$ cat src/rtl/seq_detect_pkg.sv
`default_nettype none
// ============================================================================
// Module   : seq_detect_pkg
// Brief    : Shared types and default constants for the programmable serial
//            sequence detector (seq_detect_prog, seq_hist_shift).
// Revision : 1.0 - initial release
// ============================================================================
package seq_detect_pkg;

  // Default maximum pattern length in bits.
  localparam int c_max_len_default = 8;

  // Default width of the optional match counter.
  localparam int c_cnt_w_default = 16;

  // Detector control states.
  typedef enum logic [1:0] {
    UNCFG  = 2'd0,
    FILL   = 2'd1,
    DETECT = 2'd2
  } state_t;

endpackage : seq_detect_pkg
`default_nettype wire

$ cat src/rtl/seq_hist_shift.sv
`default_nettype none
// ============================================================================
// Module   : seq_hist_shift
// Brief    : Serial history shift register with saturating fill counter and
//            length-masked pattern compare. The match and full flags describe
//            the history as it will be once the bit on in_bit is accepted.
// Revision : 1.0 - initial release
// ============================================================================
module seq_hist_shift
  import seq_detect_pkg::*;
#(
  parameter int MAX_LEN = c_max_len_default,
  parameter int LEN_W   = $clog2(MAX_LEN + 1)
) (
  input  logic               clk,
  input  logic               rst,        // synchronous, active-low
  input  logic               clr_all,    // clear history and fill count
  input  logic               clr_fill,   // restart fill count with this shift
  input  logic               shift_en,   // accept in_bit this cycle
  input  logic               in_bit,
  input  logic [MAX_LEN-1:0] pattern,
  input  logic [LEN_W-1:0]   len,
  output logic               match,      // masked compare including in_bit
  output logic               full        // fill count reaches len with in_bit
);

  // Only the newest MAX_LEN-1 past bits need storing: together with the
  // incoming bit they form the full MAX_LEN-wide compare window.
  logic [MAX_LEN-2:0] r_hist;
  logic [LEN_W-1:0]   r_fill;

  logic [MAX_LEN-1:0] w_hist_next;
  logic [MAX_LEN-1:0] w_mask;
  logic [LEN_W-1:0]   w_fill_inc;

  assign w_hist_next = {r_hist, in_bit};
  assign w_fill_inc  = (r_fill == LEN_W'(MAX_LEN)) ? r_fill : r_fill + 1'b1;

  // Mask selects the lowest len bits; bits above len are don't-care.
  for (genvar gi = 0; gi < MAX_LEN; gi++) begin : g_mask
    assign w_mask[gi] = (LEN_W'(gi) < len);
  end

  assign match = (((w_hist_next ^ pattern) & w_mask) == '0);
  assign full  = (w_fill_inc >= len);

  // History and fill count; a clear on configuration beats any shift.
  always_ff @(posedge clk) begin
    if (!rst) begin
      r_hist <= '0;
      r_fill <= '0;
    end else if (clr_all) begin
      r_hist <= '0;
      r_fill <= '0;
    end else if (shift_en) begin
      r_hist <= w_hist_next[MAX_LEN-2:0];
      r_fill <= clr_fill ? '0 : w_fill_inc;
    end
  end

endmodule : seq_hist_shift
`default_nettype wire

$ cat src/rtl/seq_detect_prog.sv
`default_nettype none
// ============================================================================
// Module   : seq_detect_prog
// Brief    : Programmable serial sequence detector. Pattern, length and
//            overlap mode are loaded at run time; a registered one-cycle
//            pulse on out reports each match.
//            Optional feature macro: SEQ_MATCH_CNT_EN adds a saturating
//            match counter on port match_cnt.
// Revision : 1.0 - initial release
// ============================================================================
module seq_detect_prog
  import seq_detect_pkg::*;
#(
  parameter int MAX_LEN = c_max_len_default,
  parameter int CNT_W   = c_cnt_w_default
) (
  input  logic                               clk,
  input  logic                               rst,          // sync, active-low
  input  logic                               in_valid,
  input  logic                               in,
  input  logic                               cfg_load,
  input  logic [MAX_LEN-1:0]                 cfg_pattern,
  input  logic [$clog2(MAX_LEN+1)-1:0]       cfg_len,
  input  logic                               cfg_overlap,
  output logic                               out,
  output logic                               cfg_err
`ifdef SEQ_MATCH_CNT_EN
  ,
  output logic [CNT_W-1:0]                   match_cnt
`endif
);

  localparam int c_len_w = $clog2(MAX_LEN + 1);

  // Reject unsupported parameterisations at elaboration.
  if (MAX_LEN < 2 || MAX_LEN > 32 || CNT_W < 1) begin : g_param_check
    $error("seq_detect_prog: MAX_LEN must be 2..32 and CNT_W >= 1");
  end

  state_t               r_state;
  state_t               w_state_nxt;

  logic [MAX_LEN-1:0]   r_pat;
  logic [c_len_w-1:0]   r_len;
  logic                 r_ovl;
  logic                 r_out;
  logic                 r_err;

  logic                 w_cfg_ok;
  logic                 w_accept;
  logic                 w_match;
  logic                 w_full;
  logic                 w_hit;
  logic                 w_err_nxt;

  // A load is accepted only for a length the history window can hold.
  assign w_cfg_ok = cfg_load && (cfg_len >= c_len_w'(2)) &&
                    (cfg_len <= c_len_w'(MAX_LEN));

  // Data bits are consumed only once configured, and lose to a cfg_load.
  assign w_accept = in_valid && !cfg_load && (r_state != UNCFG);

  seq_hist_shift #(
    .MAX_LEN (MAX_LEN),
    .LEN_W   (c_len_w)
  ) u_hist (
    .clk      (clk),
    .rst      (rst),
    .clr_all  (w_cfg_ok),
    .clr_fill (w_hit && !r_ovl),
    .shift_en (w_accept),
    .in_bit   (in),
    .pattern  (r_pat),
    .len      (r_len),
    .match    (w_match),
    .full     (w_full)
  );

  // State register.
  always_ff @(posedge clk) begin
    if (!rst) begin
      r_state <= UNCFG;
    end else begin
      r_state <= w_state_nxt;
    end
  end

  // Next-state: a good load restarts filling; a non-overlap hit refills.
  always_comb begin
    w_state_nxt = r_state;
    if (w_cfg_ok) begin
      w_state_nxt = FILL;
    end else if (w_accept) begin
      if (w_hit && !r_ovl) begin
        w_state_nxt = FILL;
      end else if (r_state == FILL && w_full) begin
        w_state_nxt = DETECT;
      end
    end
  end

  // Output decode: a hit needs a full window, including the completing bit.
  always_comb begin
    w_hit     = w_accept && w_match &&
                ((r_state == DETECT) || (r_state == FILL && w_full));
    w_err_nxt = cfg_load && !w_cfg_ok;
  end

  // Latched configuration, cleared by reset and replaced on a good load.
  always_ff @(posedge clk) begin
    if (!rst) begin
      r_pat <= '0;
      r_len <= '0;
      r_ovl <= 1'b0;
    end else if (w_cfg_ok) begin
      r_pat <= cfg_pattern;
      r_len <= cfg_len;
      r_ovl <= cfg_overlap;
    end
  end

  // Registered one-cycle pulses for match and rejected load.
  always_ff @(posedge clk) begin
    if (!rst) begin
      r_out <= 1'b0;
      r_err <= 1'b0;
    end else begin
      r_out <= w_hit;
      r_err <= w_err_nxt;
    end
  end

  assign out     = r_out;
  assign cfg_err = r_err;

`ifdef SEQ_MATCH_CNT_EN
  logic [CNT_W-1:0] r_cnt;

  // Saturating match counter, restarted by a good load.
  always_ff @(posedge clk) begin
    if (!rst) begin
      r_cnt <= '0;
    end else if (w_cfg_ok) begin
      r_cnt <= '0;
    end else if (w_hit && (r_cnt != '1)) begin
      r_cnt <= r_cnt + 1'b1;
    end
  end

  assign match_cnt = r_cnt;
`else
`endif

endmodule : seq_detect_prog
`default_nettype wire

$ cat config.mk
export PLATFORM = asap7
export DESIGN_NAME = seq_detect_prog
export DESIGN_NICKNAME = d
export VERILOG_FILES = /design/src/rtl/seq_detect_pkg.sv /design/src/rtl/seq_hist_shift.sv /design/src/rtl/seq_detect_prog.sv
export SDC_FILE = /design/constraint.sdc
export NUM_CORES = 1
export LEC_CHECK = 0
export ABC_CLOCK_PERIOD_IN_PS = 340
export BUFFER_PORTS_ARGS = -buffer_cell BUFx2_ASAP7_75t_R
export CORE_MARGIN = 2
export CORE_UTILIZATION = 45
export CORNER = BC
export CTS_CLUSTER_SIZE = 24
export DETAILED_ROUTE_END_ITERATION = 12
export PLACE_DENSITY_LB_ADDON = 0.08
export SETUP_SLACK_MARGIN = 15.0
export SKIP_CTS_REPAIR_TIMING = 1
export SLEW_MARGIN = 10
export SYNTH_ARGS = -nofsm -noshare
export SYNTH_HDL_FRONTEND = slang
export SYNTH_HIERARCHICAL = 1
export SYNTH_MINIMUM_KEEP_SIZE = 0
export SYNTH_SLANG_ARGS = --single-unit
$ cat constraint.sdc
# times in ps, capacitances in fF
create_clock -name clk -period 340 [get_ports clk]
set_input_delay 17 -clock clk [delete_from_list [all_inputs] [get_ports clk]]
set_output_delay 17 -clock clk [all_outputs]
set_load 3 [all_outputs]
==> results_dict.tcl, run 1 <==
set metrics [dict create \
    status "finished clean" \
    leakage_nw 16.64 \
    vias_per_cell 6.582 \
    syn_avg_cell_area_sq_um 0.1324 \
    initial_core_util_pct 47.86 \
    max-vdd-ir-drop_v 0.002049 \
    timing_worst_setup_path_type "register to register" \
    dieHeight_um 11.38 \
    via_count 1685 \
    seq_area_sq_um 8.165 \
    yosys.area_share.simple_pct 18.51 \
    first_iter_violations 37 \
    synth_comb_area_leader "compound AO/OA/AOI/OAI gates" \
    multi_input_area_sq_um 13.78 \
    dp.cells 246 \
    htreeDepth 1 \
    required_ps 380 \
    startpoint_type "register" \
    clk_latency_ps 40 \
    p_sw_uw 70.61 \
    combPwrFrac_pct 22.6 \
    cts_tree "built" \
    max_slew_margin_pct 70.64 \
    syn_area_sq_um 24.49 \
    finalWirelength_um 446 \
    floorplan.rows 26 \
    fmax_mhz 3414 \
    nFillCells 276 \
    path_delay_family "simple AND/OR/NAND/NOR gates" \
    drc 0 \
    m2_length_um 181 \
    worstPathArrival_ps 333 \
    synthArstFlopShare_pct 0 \
    clkTransAtPathRegs_ps 36 \
    setup_viol 0 \
    cts.sinks 28 \
    nNetsFinal 223 \
    cell_internal_pwr_uw 174.5 \
    die_area_sq_um 129.4 \
    hp-class "primary input to register" \
    syn_inst 185 \
    worstMarginPinSlew_ps 93.96 \
    wl_m4_um 38 \
    crit_buf_inv 2 \
    end_kind "register" \
    layout_commonest_cell "INVx1" \
    slew_violations 0 \
    diodes 0 \
    fin_crit_sh_pct 86.14 \
    cts_inserted_buffers 3 \
    ioPinCount 20 \
    drive_gt1_share_pct 46.57 \
    power.share.clock_pct 22.4 \
    yosys.area.top_type_share_pct 33.33 \
    wl_per_cell_um 1.742 \
    firstDrtPassIters 4 \
    gr-total-overflow 0 \
    die_x_um 11.38 \
    synth-seq-cells 28 \
    grt_pass1_wl_um 742 \
    synthAdderAreaFrac_pct 0.5357 \
    power_uw 245.1 \
    grt.total_usage_pct 4.408 \
    crit_fanout 7 \
    rsz0062_at_grt "false" \
    cpMaxStageDelayCell "DFFHQNx1" \
    powerDensity_mw_per_mm2 9019 \
    synthToLayoutAreaGrowth_pct 10.95 \
    place_ws_ps 47.90 \
    fin_util_pct 53.11 \
    hpwlAfterDp_um 347 \
    fp.coreArea_sq_um 51.18 \
    ys_top_cells_by_area "DFFHQNx1 (33%), OA211x2 (11%), AO211x2 (9.5%)" \
    final_cell_mix "INVx1 (34), DFFHQNx1 (28), BUFx2 (28), OA211x2 (23), NAND2x1 (11)" \
    finalSetupTns_ps 0 \
    synthFlopType "DFFHQNx1" \
    dr_wl_m3_um 212 \
    finClkSkew_ps 4.575 \
    antenna_left 0 \
    root_buffer "BUFx2" \
    drv_cap 0 \
    synth_compound_area_share_pct 31.96 \
    io_buffers 19 \
    slowest_delay_ps 64 \
    crit_chain "NOR2x2, AND2x4, OR3x1, AO33x2, NAND3x2, AND3x1, OAI21x1, INVx1, INVx1, NAND2x1, OAI21x1, OA211x2" \
    stdcell_count 256 \
    pwr-share-seq_pct 55.0 \
    cts_buffer_depth 2 \
    globalplace.congestion 0.5296 \
    grt_pass1_vias 1648 \
    setup_ws_ps 47.11 \
    hold_violations 0 \
    synth_warnings 33 \
    synth_top_area_cell "DFFHQNx1" \
    layout_min_cycle_time_ps 292.9 \
    synth.distinct_cells 36 \
    grt_max_degree 19 \
    syn_nets 203 \
    ys_seq_area_share_pct 33.33 \
    synthXorXnorAreaFrac_pct 5.238 \
    switching_share_pct 28.81 \
]
[synthesized netlist by cell type (2+ instances only)]
master    instances
BUFx3             2
XNOR2x2           4
AO33x2            3
OA21x2            7
NOR2x1            6
INVx1            34
AND3x1            6
AND4x1            8
NAND2x1          11
XOR2x2            4
DFFHQNx1         28
AND2x2            4
AO21x1            3
OA211x2          23
OR4x1             2
OR3x1             3
AO211x2          10
BUFx2             5
OAI21x1           3
BUFx6f            2
INVx2             2
[power by group through the flow]
stage / Clock, mW / Combinational, mW / Sequential (mW)
CTS: 0.0551 / 0.0540 / 0.135
detailed placement: 0 / 0.0539 / 0.139
finish: 0.0548 / 0.0554 / 0.135
global route: 0.0585 / 0.0580 / 0.135
floorplan: 0 / 0.0465 / 0.139
global placement: 0 / 0.0532 / 0.139
[worst reg2reg max path: cells and delay by family (launching register included)]
kind / cells / stage delay, ps
buffers and inverters: 2 / 31
and+or+nand+nor: 6 / 119
AOI/OAI and AO/OA: 4 / 79
DFF: 1 / 64
[per-layer routing]
| metal | track usage, % | share of wire, % | vias to the layer above |
|---|---|---|---|
| M7 | 0 | 0 | - |
| M6 | 0 | 0 | 0 |
| M5 | 1.434 | 2.9 | 0 |
| M4 | 2.061 | 8.5 | 14 |
| M3 | 8.475 | 48 | 71 |
| M2 | 9.485 | 41 | 916 |
| M1 | - | - | 684 |
[layout make-up]
cell class	count	share of cell area (%)
tap	52	5.579
sequential	28	30.04
clock inverter	1	0.2682
inverter	36	5.901
multi-input combinational	111	50.70
clock buffer	3	0.8047
timing repair buffer	25	6.706
[flip-flops by register name, summed over array words and instances, names as in the netlist]
name / count
r_pat: 8
u_hist/r_hist: 7
r_len: 4
u_hist/r_fill: 4
r_state: 2
cfg_err: 1
out: 1
r_ovl: 1
[worst paths after layout]
check                                              startpoint                             to  slack [ps]  cells after the start
worst max-delay path            u_hist/r_fill[1]$_SDFFE_PP0P_  u_hist/r_fill[0]$_SDFFE_PP0P_          47                     12
worst min-delay path                                 cfg_load          r_len[3]$_SDFFE_PN0P_         0.3                      3
worst max register to register  u_hist/r_fill[1]$_SDFFE_PP0P_  u_hist/r_fill[0]$_SDFFE_PP0P_          47                     12
worst min register to register          r_len[3]$_SDFFE_PN0P_          r_len[3]$_SDFFE_PN0P_          42                      1
[logic make-up after synthesis]
family | after synthesis
flip-flops | 28
AND/OR/NAND/NOR | 46
AO/OA/AOI/OAI | 56
XOR/XNOR | 8
buffers and inverters | 46
adder cells (fa/ha/maj) | 1
[per-stage QoR]
stage,hold WS [ps],area [sq um]
CTS,-3.659,26.74
floorplan,24.62,24.49
global placement,40.36,26.45
finish,0.3363,27.18
global route,1.205,27.18
detailed placement,40.24,26.45
No activity file was read; power rests on OpenSTA's default activity.
==> run 2, diff against run 1 <==
--- a/config.mk
+++ b/config.mk
@@ -7,11 +7,14 @@
 export LEC_CHECK = 0
 export ABC_CLOCK_PERIOD_IN_PS = 340
 export BUFFER_PORTS_ARGS = -buffer_cell BUFx2_ASAP7_75t_R
+export CELL_PAD_IN_SITES_DETAIL_PLACEMENT = 1
+export CELL_PAD_IN_SITES_GLOBAL_PLACEMENT = 1
 export CORE_MARGIN = 2
 export CORE_UTILIZATION = 45
 export CORNER = BC
 export CTS_CLUSTER_SIZE = 24
 export DETAILED_ROUTE_END_ITERATION = 12
+export HOLD_SLACK_MARGIN = 2.0
 export PLACE_DENSITY_LB_ADDON = 0.08
 export SETUP_SLACK_MARGIN = 15.0
 export SKIP_CTS_REPAIR_TIMING = 1
==> results_dict.tcl, run 2 (synthesized netlist as in run 1, its figures left out) <==
set metrics [dict create \
    status "finished clean" \
    cts_buffer_depth 2 \
    slowest_delay_ps 64 \
    nFillCells 362 \
    floorplan.rows 26 \
    finalWirelength_um 479 \
    leakage_nw 16.72 \
    clk_latency_ps 39 \
    m2_length_um 189 \
    fin_hold_ws_ps 5.341 \
    crit_chain "NOR2x2, AND2x4, OR3x1, AO33x2, NAND3x2, AND3x1, OAI21x1, INVx1, INVx1, NAND2x1, OAI21x1, OA211x2" \
    dieHeight_um 11.38 \
    rsz0062_at_grt "false" \
    nNetsFinal 224 \
    gr-total-overflow 0 \
    multi_input_area_sq_um 13.78 \
    final_cell_mix "INVx1 (34), BUFx2 (29), DFFHQNx1 (28), OA211x2 (23), NAND2x1 (11)" \
    firstDrtPassIters 3 \
    worstMarginPinSlew_ps 95.29 \
    required_ps 381 \
    ioPinCount 20 \
    power_uw 249.5 \
    cts_inserted_buffers 3 \
    reg.largest.list "r_pat: 8 flops, u_hist/r_hist: 7 flops" \
    io_buffers 19 \
    dr_wl_m3_um 233 \
    stdcell_count 257 \
    startpoint_type "register" \
    max_slew_margin_pct 70.22 \
    grt_pass1_wl_um 776 \
    hp-class "primary input to register" \
    initial_core_util_pct 47.86 \
    vias_per_cell 6.716 \
    cts_tree "built" \
    via_count 1726 \
    worstPathArrival_ps 335 \
    path_delay_family "simple AND/OR/NAND/NOR gates" \
    hpwlAfterDp_um 375 \
    grt.total_usage_pct 4.653 \
    drv_cap 0 \
    diodes 0 \
    crit_buf_inv 2 \
    wl_m4_um 39 \
    crit_fanout 7 \
    fin_crit_sh_pct 86.35 \
    largest_register_ffs 8 \
    layout_min_cycle_time_ps 293.6 \
    max-vdd-ir-drop_v 0.002284 \
    antenna_left 0 \
    finalSetupTns_ps 0 \
    setup_ws_ps 46.41 \
    htreeDepth 1 \
    synthToLayoutAreaGrowth_pct 11.43 \
    seq_area_sq_um 8.165 \
    root_buffer "BUFx2" \
    end_kind "register" \
    slew_violations 0 \
    wl_per_cell_um 1.864 \
    finClkSkew_ps 3.005 \
    globalplace.congestion 0.5371 \
    cpMaxStageDelayCell "DFFHQNx1" \
    cts.sinks 28 \
    dp.cells 246 \
    grt_max_degree 19 \
    first_iter_violations 39 \
    fin_util_pct 53.33 \
    placed_cell_area_sq_um 26.45 \
    place_ws_ps 44.91 \
    setup_viol 0 \
    powerDensity_mw_per_mm2 9142 \
    die_x_um 11.38 \
    clkTransAtPathRegs_ps 36 \
    grt_pass1_vias 1663 \
    fmax_mhz 3406 \
    die_area_sq_um 129.4 \
    layout_commonest_cell "INVx1" \
    top_register "r_pat" \
    hold_violations 0 \
    fp.coreArea_sq_um 51.18 \
    drc 0 \
    final_area_sq_um 27.29 \
    drive_gt1_share_pct 46.83 \
    timing_worst_setup_path_type "register to register" \
]
-- run 2: cell count changes in the layout (fill, tap and decap cells not counted) --
| cell | previous run | this run |
|---|---|---|
| INVx3 | 1 | 0 |
| BUFx2 | 28 | 29 |
| BUFx4f | 0 | 1 |
-- run 2: layer usage --
metal  global-route usage (%)  part of all wire (%)  vias to the layer above
M3                      9.395                    49                       69
M7                          0                     0                        -
M6                          0                     0                        0
M2                      9.593                    39                      960
M5                      1.402                   3.5                        0
M1                          -                     -                      686
M4                      2.188                   8.1                       11
-- run 2: final cells by class --
| type | count | area share (%) |
|---|---|---|
| Tap cell | 52 | 5.556 |
| Timing Repair Buffer | 26 | 6.944 |
| Clock buffer | 4 | 1.229 |
| Sequential cell | 28 | 29.91 |
| Multi-Input combinational cell | 111 | 50.48 |
| Inverter | 36 | 5.876 |
-- run 2: worst reg2reg max path, delay by kind of cell (launching register included) --
family	cells	stage delay, ps
flip-flops	1	64
AO/OA/AOI/OAI	4	81
buffers and inverters	2	32
AND/OR/NAND/NOR	6	119
-- run 2: path summary, 6_finish.rpt --
check | startpoint | end | slack [ps] | cells past startpoint
setup / recovery | u_hist/r_fill[1]$_SDFFE_PP0P_ | u_hist/r_fill[0]$_SDFFE_PP0P_ | 46 | 12
hold / removal | rst | r_len[3]$_SDFFE_PN0P_ | 5 | 3
setup reg to reg | u_hist/r_fill[1]$_SDFFE_PP0P_ | u_hist/r_fill[0]$_SDFFE_PP0P_ | 46 | 12
hold reg to reg | r_len[3]$_SDFFE_PN0P_ | r_len[3]$_SDFFE_PN0P_ | 42 | 1
-- run 2: where the power goes --
group | switching, mW | internal [mW] | total (mW)
sequential | 0.00329 | 0.132 | 0.135
clock | 0.0392 | 0.0192 | 0.0585
combinational | 0.0272 | 0.0290 | 0.0562
==> run 3, diff against run 2 <==
--- a/config.mk
+++ b/config.mk
@@ -9,7 +9,7 @@
 export BUFFER_PORTS_ARGS = -buffer_cell BUFx2_ASAP7_75t_R
 export CELL_PAD_IN_SITES_DETAIL_PLACEMENT = 1
 export CELL_PAD_IN_SITES_GLOBAL_PLACEMENT = 1
-export CORE_MARGIN = 2
+export CORE_MARGIN = 1
 export CORE_UTILIZATION = 45
 export CORNER = BC
 export CTS_CLUSTER_SIZE = 24
==> results_dict.tcl, run 3 (synthesized netlist as in run 1, its figures left out) <==
set metrics [dict create \
    timing_worst_setup_path_type "register to register" \
    fin_crit_sh_pct 86.00 \
    setup_viol 0 \
    r2r_start "r_len[2]$_SDFFE_PN0P_" \
    layout_commonest_cell "INVx1" \
    slew_violations 0 \
    cell_internal_pwr_uw 174.7 \
    p_sw_uw 72.00 \
    root_buffer "BUFx2" \
    fp.coreArea_sq_um 53.54 \
    wl_per_cell_um 1.819 \
    worstPathArrival_ps 332 \
    nNetsFinal 224 \
    die_area_sq_um 87.93 \
    powerDensity_mw_per_mm2 9035 \
    largest_register_ffs 8 \
    diodes 0 \
    drc 0 \
    crit_fanout 9 \
    cts.sinks 28 \
    clkTransAtPathRegs_ps 39 \
    floorplan.rows 27 \
    hold_violations 0 \
    hpwlAfterDp_um 350.4 \
    max_slew_margin_pct 68.17 \
    hp-class "primary input to register" \
    firstDrtPassIters 4 \
    first_iter_violations 29 \
    switching_share_pct 29.18 \
    required_ps 379 \
    htreeDepth 1 \
    grt_max_degree 19 \
    drive_gt1_share_pct 46.83 \
    io_buffers 19 \
    finalWirelength_um 471 \
    r2r-end "u_hist/r_fill[0]$_SDFFE_PP0P_" \
    placed_cell_area_sq_um 26.51 \
    worstRegToRegCells 12 \
    fin_util_pct 51.01 \
    finalSetupTns_ps 0 \
    vias_per_cell 6.533 \
    globalplace.congestion 0.5493 \
    combPwrFrac_pct 22.7 \
    wl_m4_um 24 \
    fin_hold_ws_ps 4.969 \
    end_kind "register" \
    leakage_nw 16.69 \
    finClkSkew_ps 4.538 \
    ioPinCount 20 \
    final_cell_mix "INVx1 (34), BUFx2 (29), DFFHQNx1 (28), OA211x2 (23), NAND2x1 (11)" \
    nFillCells 373 \
    final_area_sq_um 27.31 \
    pwr-share-seq_pct 54.7 \
    die_x_um 9.377 \
    rsz0062_at_grt "false" \
    via_count 1692 \
    cts_inserted_buffers 3 \
    clk_latency_ps 41 \
    critPathLaunch "r_len[2]$_SDFFE_PN0P_" \
    dr_wl_m3_um 246 \
    r2r_slack_ps 48 \
    grt_pass1_vias 1680 \
    gr-total-overflow 0 \
    place_ws_ps 47.04 \
    cts_buffer_depth 2 \
    worstMarginPinSlew_ps 101.9 \
    max-vdd-ir-drop_v 0.001962 \
    synthToLayoutAreaGrowth_pct 11.49 \
    startpoint_type "register" \
    setup_ws_ps 47.60 \
    fmax_mhz 3420 \
    status "finished clean" \
    drv_cap 0 \
    cp-endpoint "u_hist/r_fill[0]$_SDFFE_PP0P_" \
    power.share.clock_pct 22.6 \
    antenna_left 0 \
    grt_pass1_wl_um 746 \
    top_register "r_pat" \
    dieHeight_um 9.377 \
    layout_min_cycle_time_ps 292.4 \
    reg.largest.list "r_pat: 8 flops, u_hist/r_hist: 7 flops" \
    cts_tree "built" \
    holdPathStages 3 \
    m2_length_um 187 \
    initial_core_util_pct 45.75 \
    grt.total_usage_pct 6.717 \
]
run 3: area by class of cell:
class,instances,area (sq um),area share (%)
Clock buffer,3,0.2187,0.8009
Clock inverter,1,0.07290,0.2670
Inverter,36,1.604,5.873
Multi-Input combinational cell,111,13.78,50.45
Sequential cell,28,8.165,29.90
Tap cell,54,1.575,5.766
Timing Repair Buffer,26,1.895,6.941
run 3: worst min path at each step:
stage / startpoint / to / slack (ps)
2_1_floorplan: cfg_len[1] / r_len[1]$_SDFFE_PN0P_ / 25
3_3_place_gp: r_len[3]$_SDFFE_PN0P_ / r_len[3]$_SDFFE_PN0P_ / 40
3_5_place_dp: r_len[3]$_SDFFE_PN0P_ / r_len[3]$_SDFFE_PN0P_ / 41
4_1_cts: cfg_len[2] / r_len[2]$_SDFFE_PN0P_ / -5
5_1_grt: rst / r_len[3]$_SDFFE_PN0P_ / 4
6_report: rst / r_len[3]$_SDFFE_PN0P_ / 5
run 3: per-stage QoR:
stage | std cells | power, mW
after floorplan | 185 | 0.1856
after global placement | 248 | 0.1929
after detailed placement | 248 | 0.1938
after CTS | 252 | 0.2452
after global routing | 259 | 0.2532
final | 259 | 0.2467
run 3: routing by layer:
metal	up-vias	GRT usage, %	share of wire (%)
M1	686	-	-
M2	919	13.85	40
M3	72	14.42	52
M4	15	1.735	5.1
M5	0	2.403	2.8
M6	0	0	0
M7	-	0	0
run 3: power by group through the flow:
stage / logic [mW] / clock network (mW) / registers [mW]
floorplan: 0.0465 / 0 / 0.139
global placement: 0.0535 / 0 / 0.139
detailed placement: 0.0542 / 0 / 0.140
CTS: 0.0545 / 0.0558 / 0.135
global route: 0.0587 / 0.0591 / 0.135
finish: 0.0561 / 0.0558 / 0.135
run 3: worst max-delay path, stage by stage (launching register included):
cell      delay [ps]
DFFHQNx1          42
INVx1             23
OA211x2           39
OR3x1             20
AO33x2            32
NAND3x2           14
AND3x1            24
OAI21x1           10
INVx1             17
INVx1             15
NAND2x1           16
OAI21x1            9
OA211x2           29
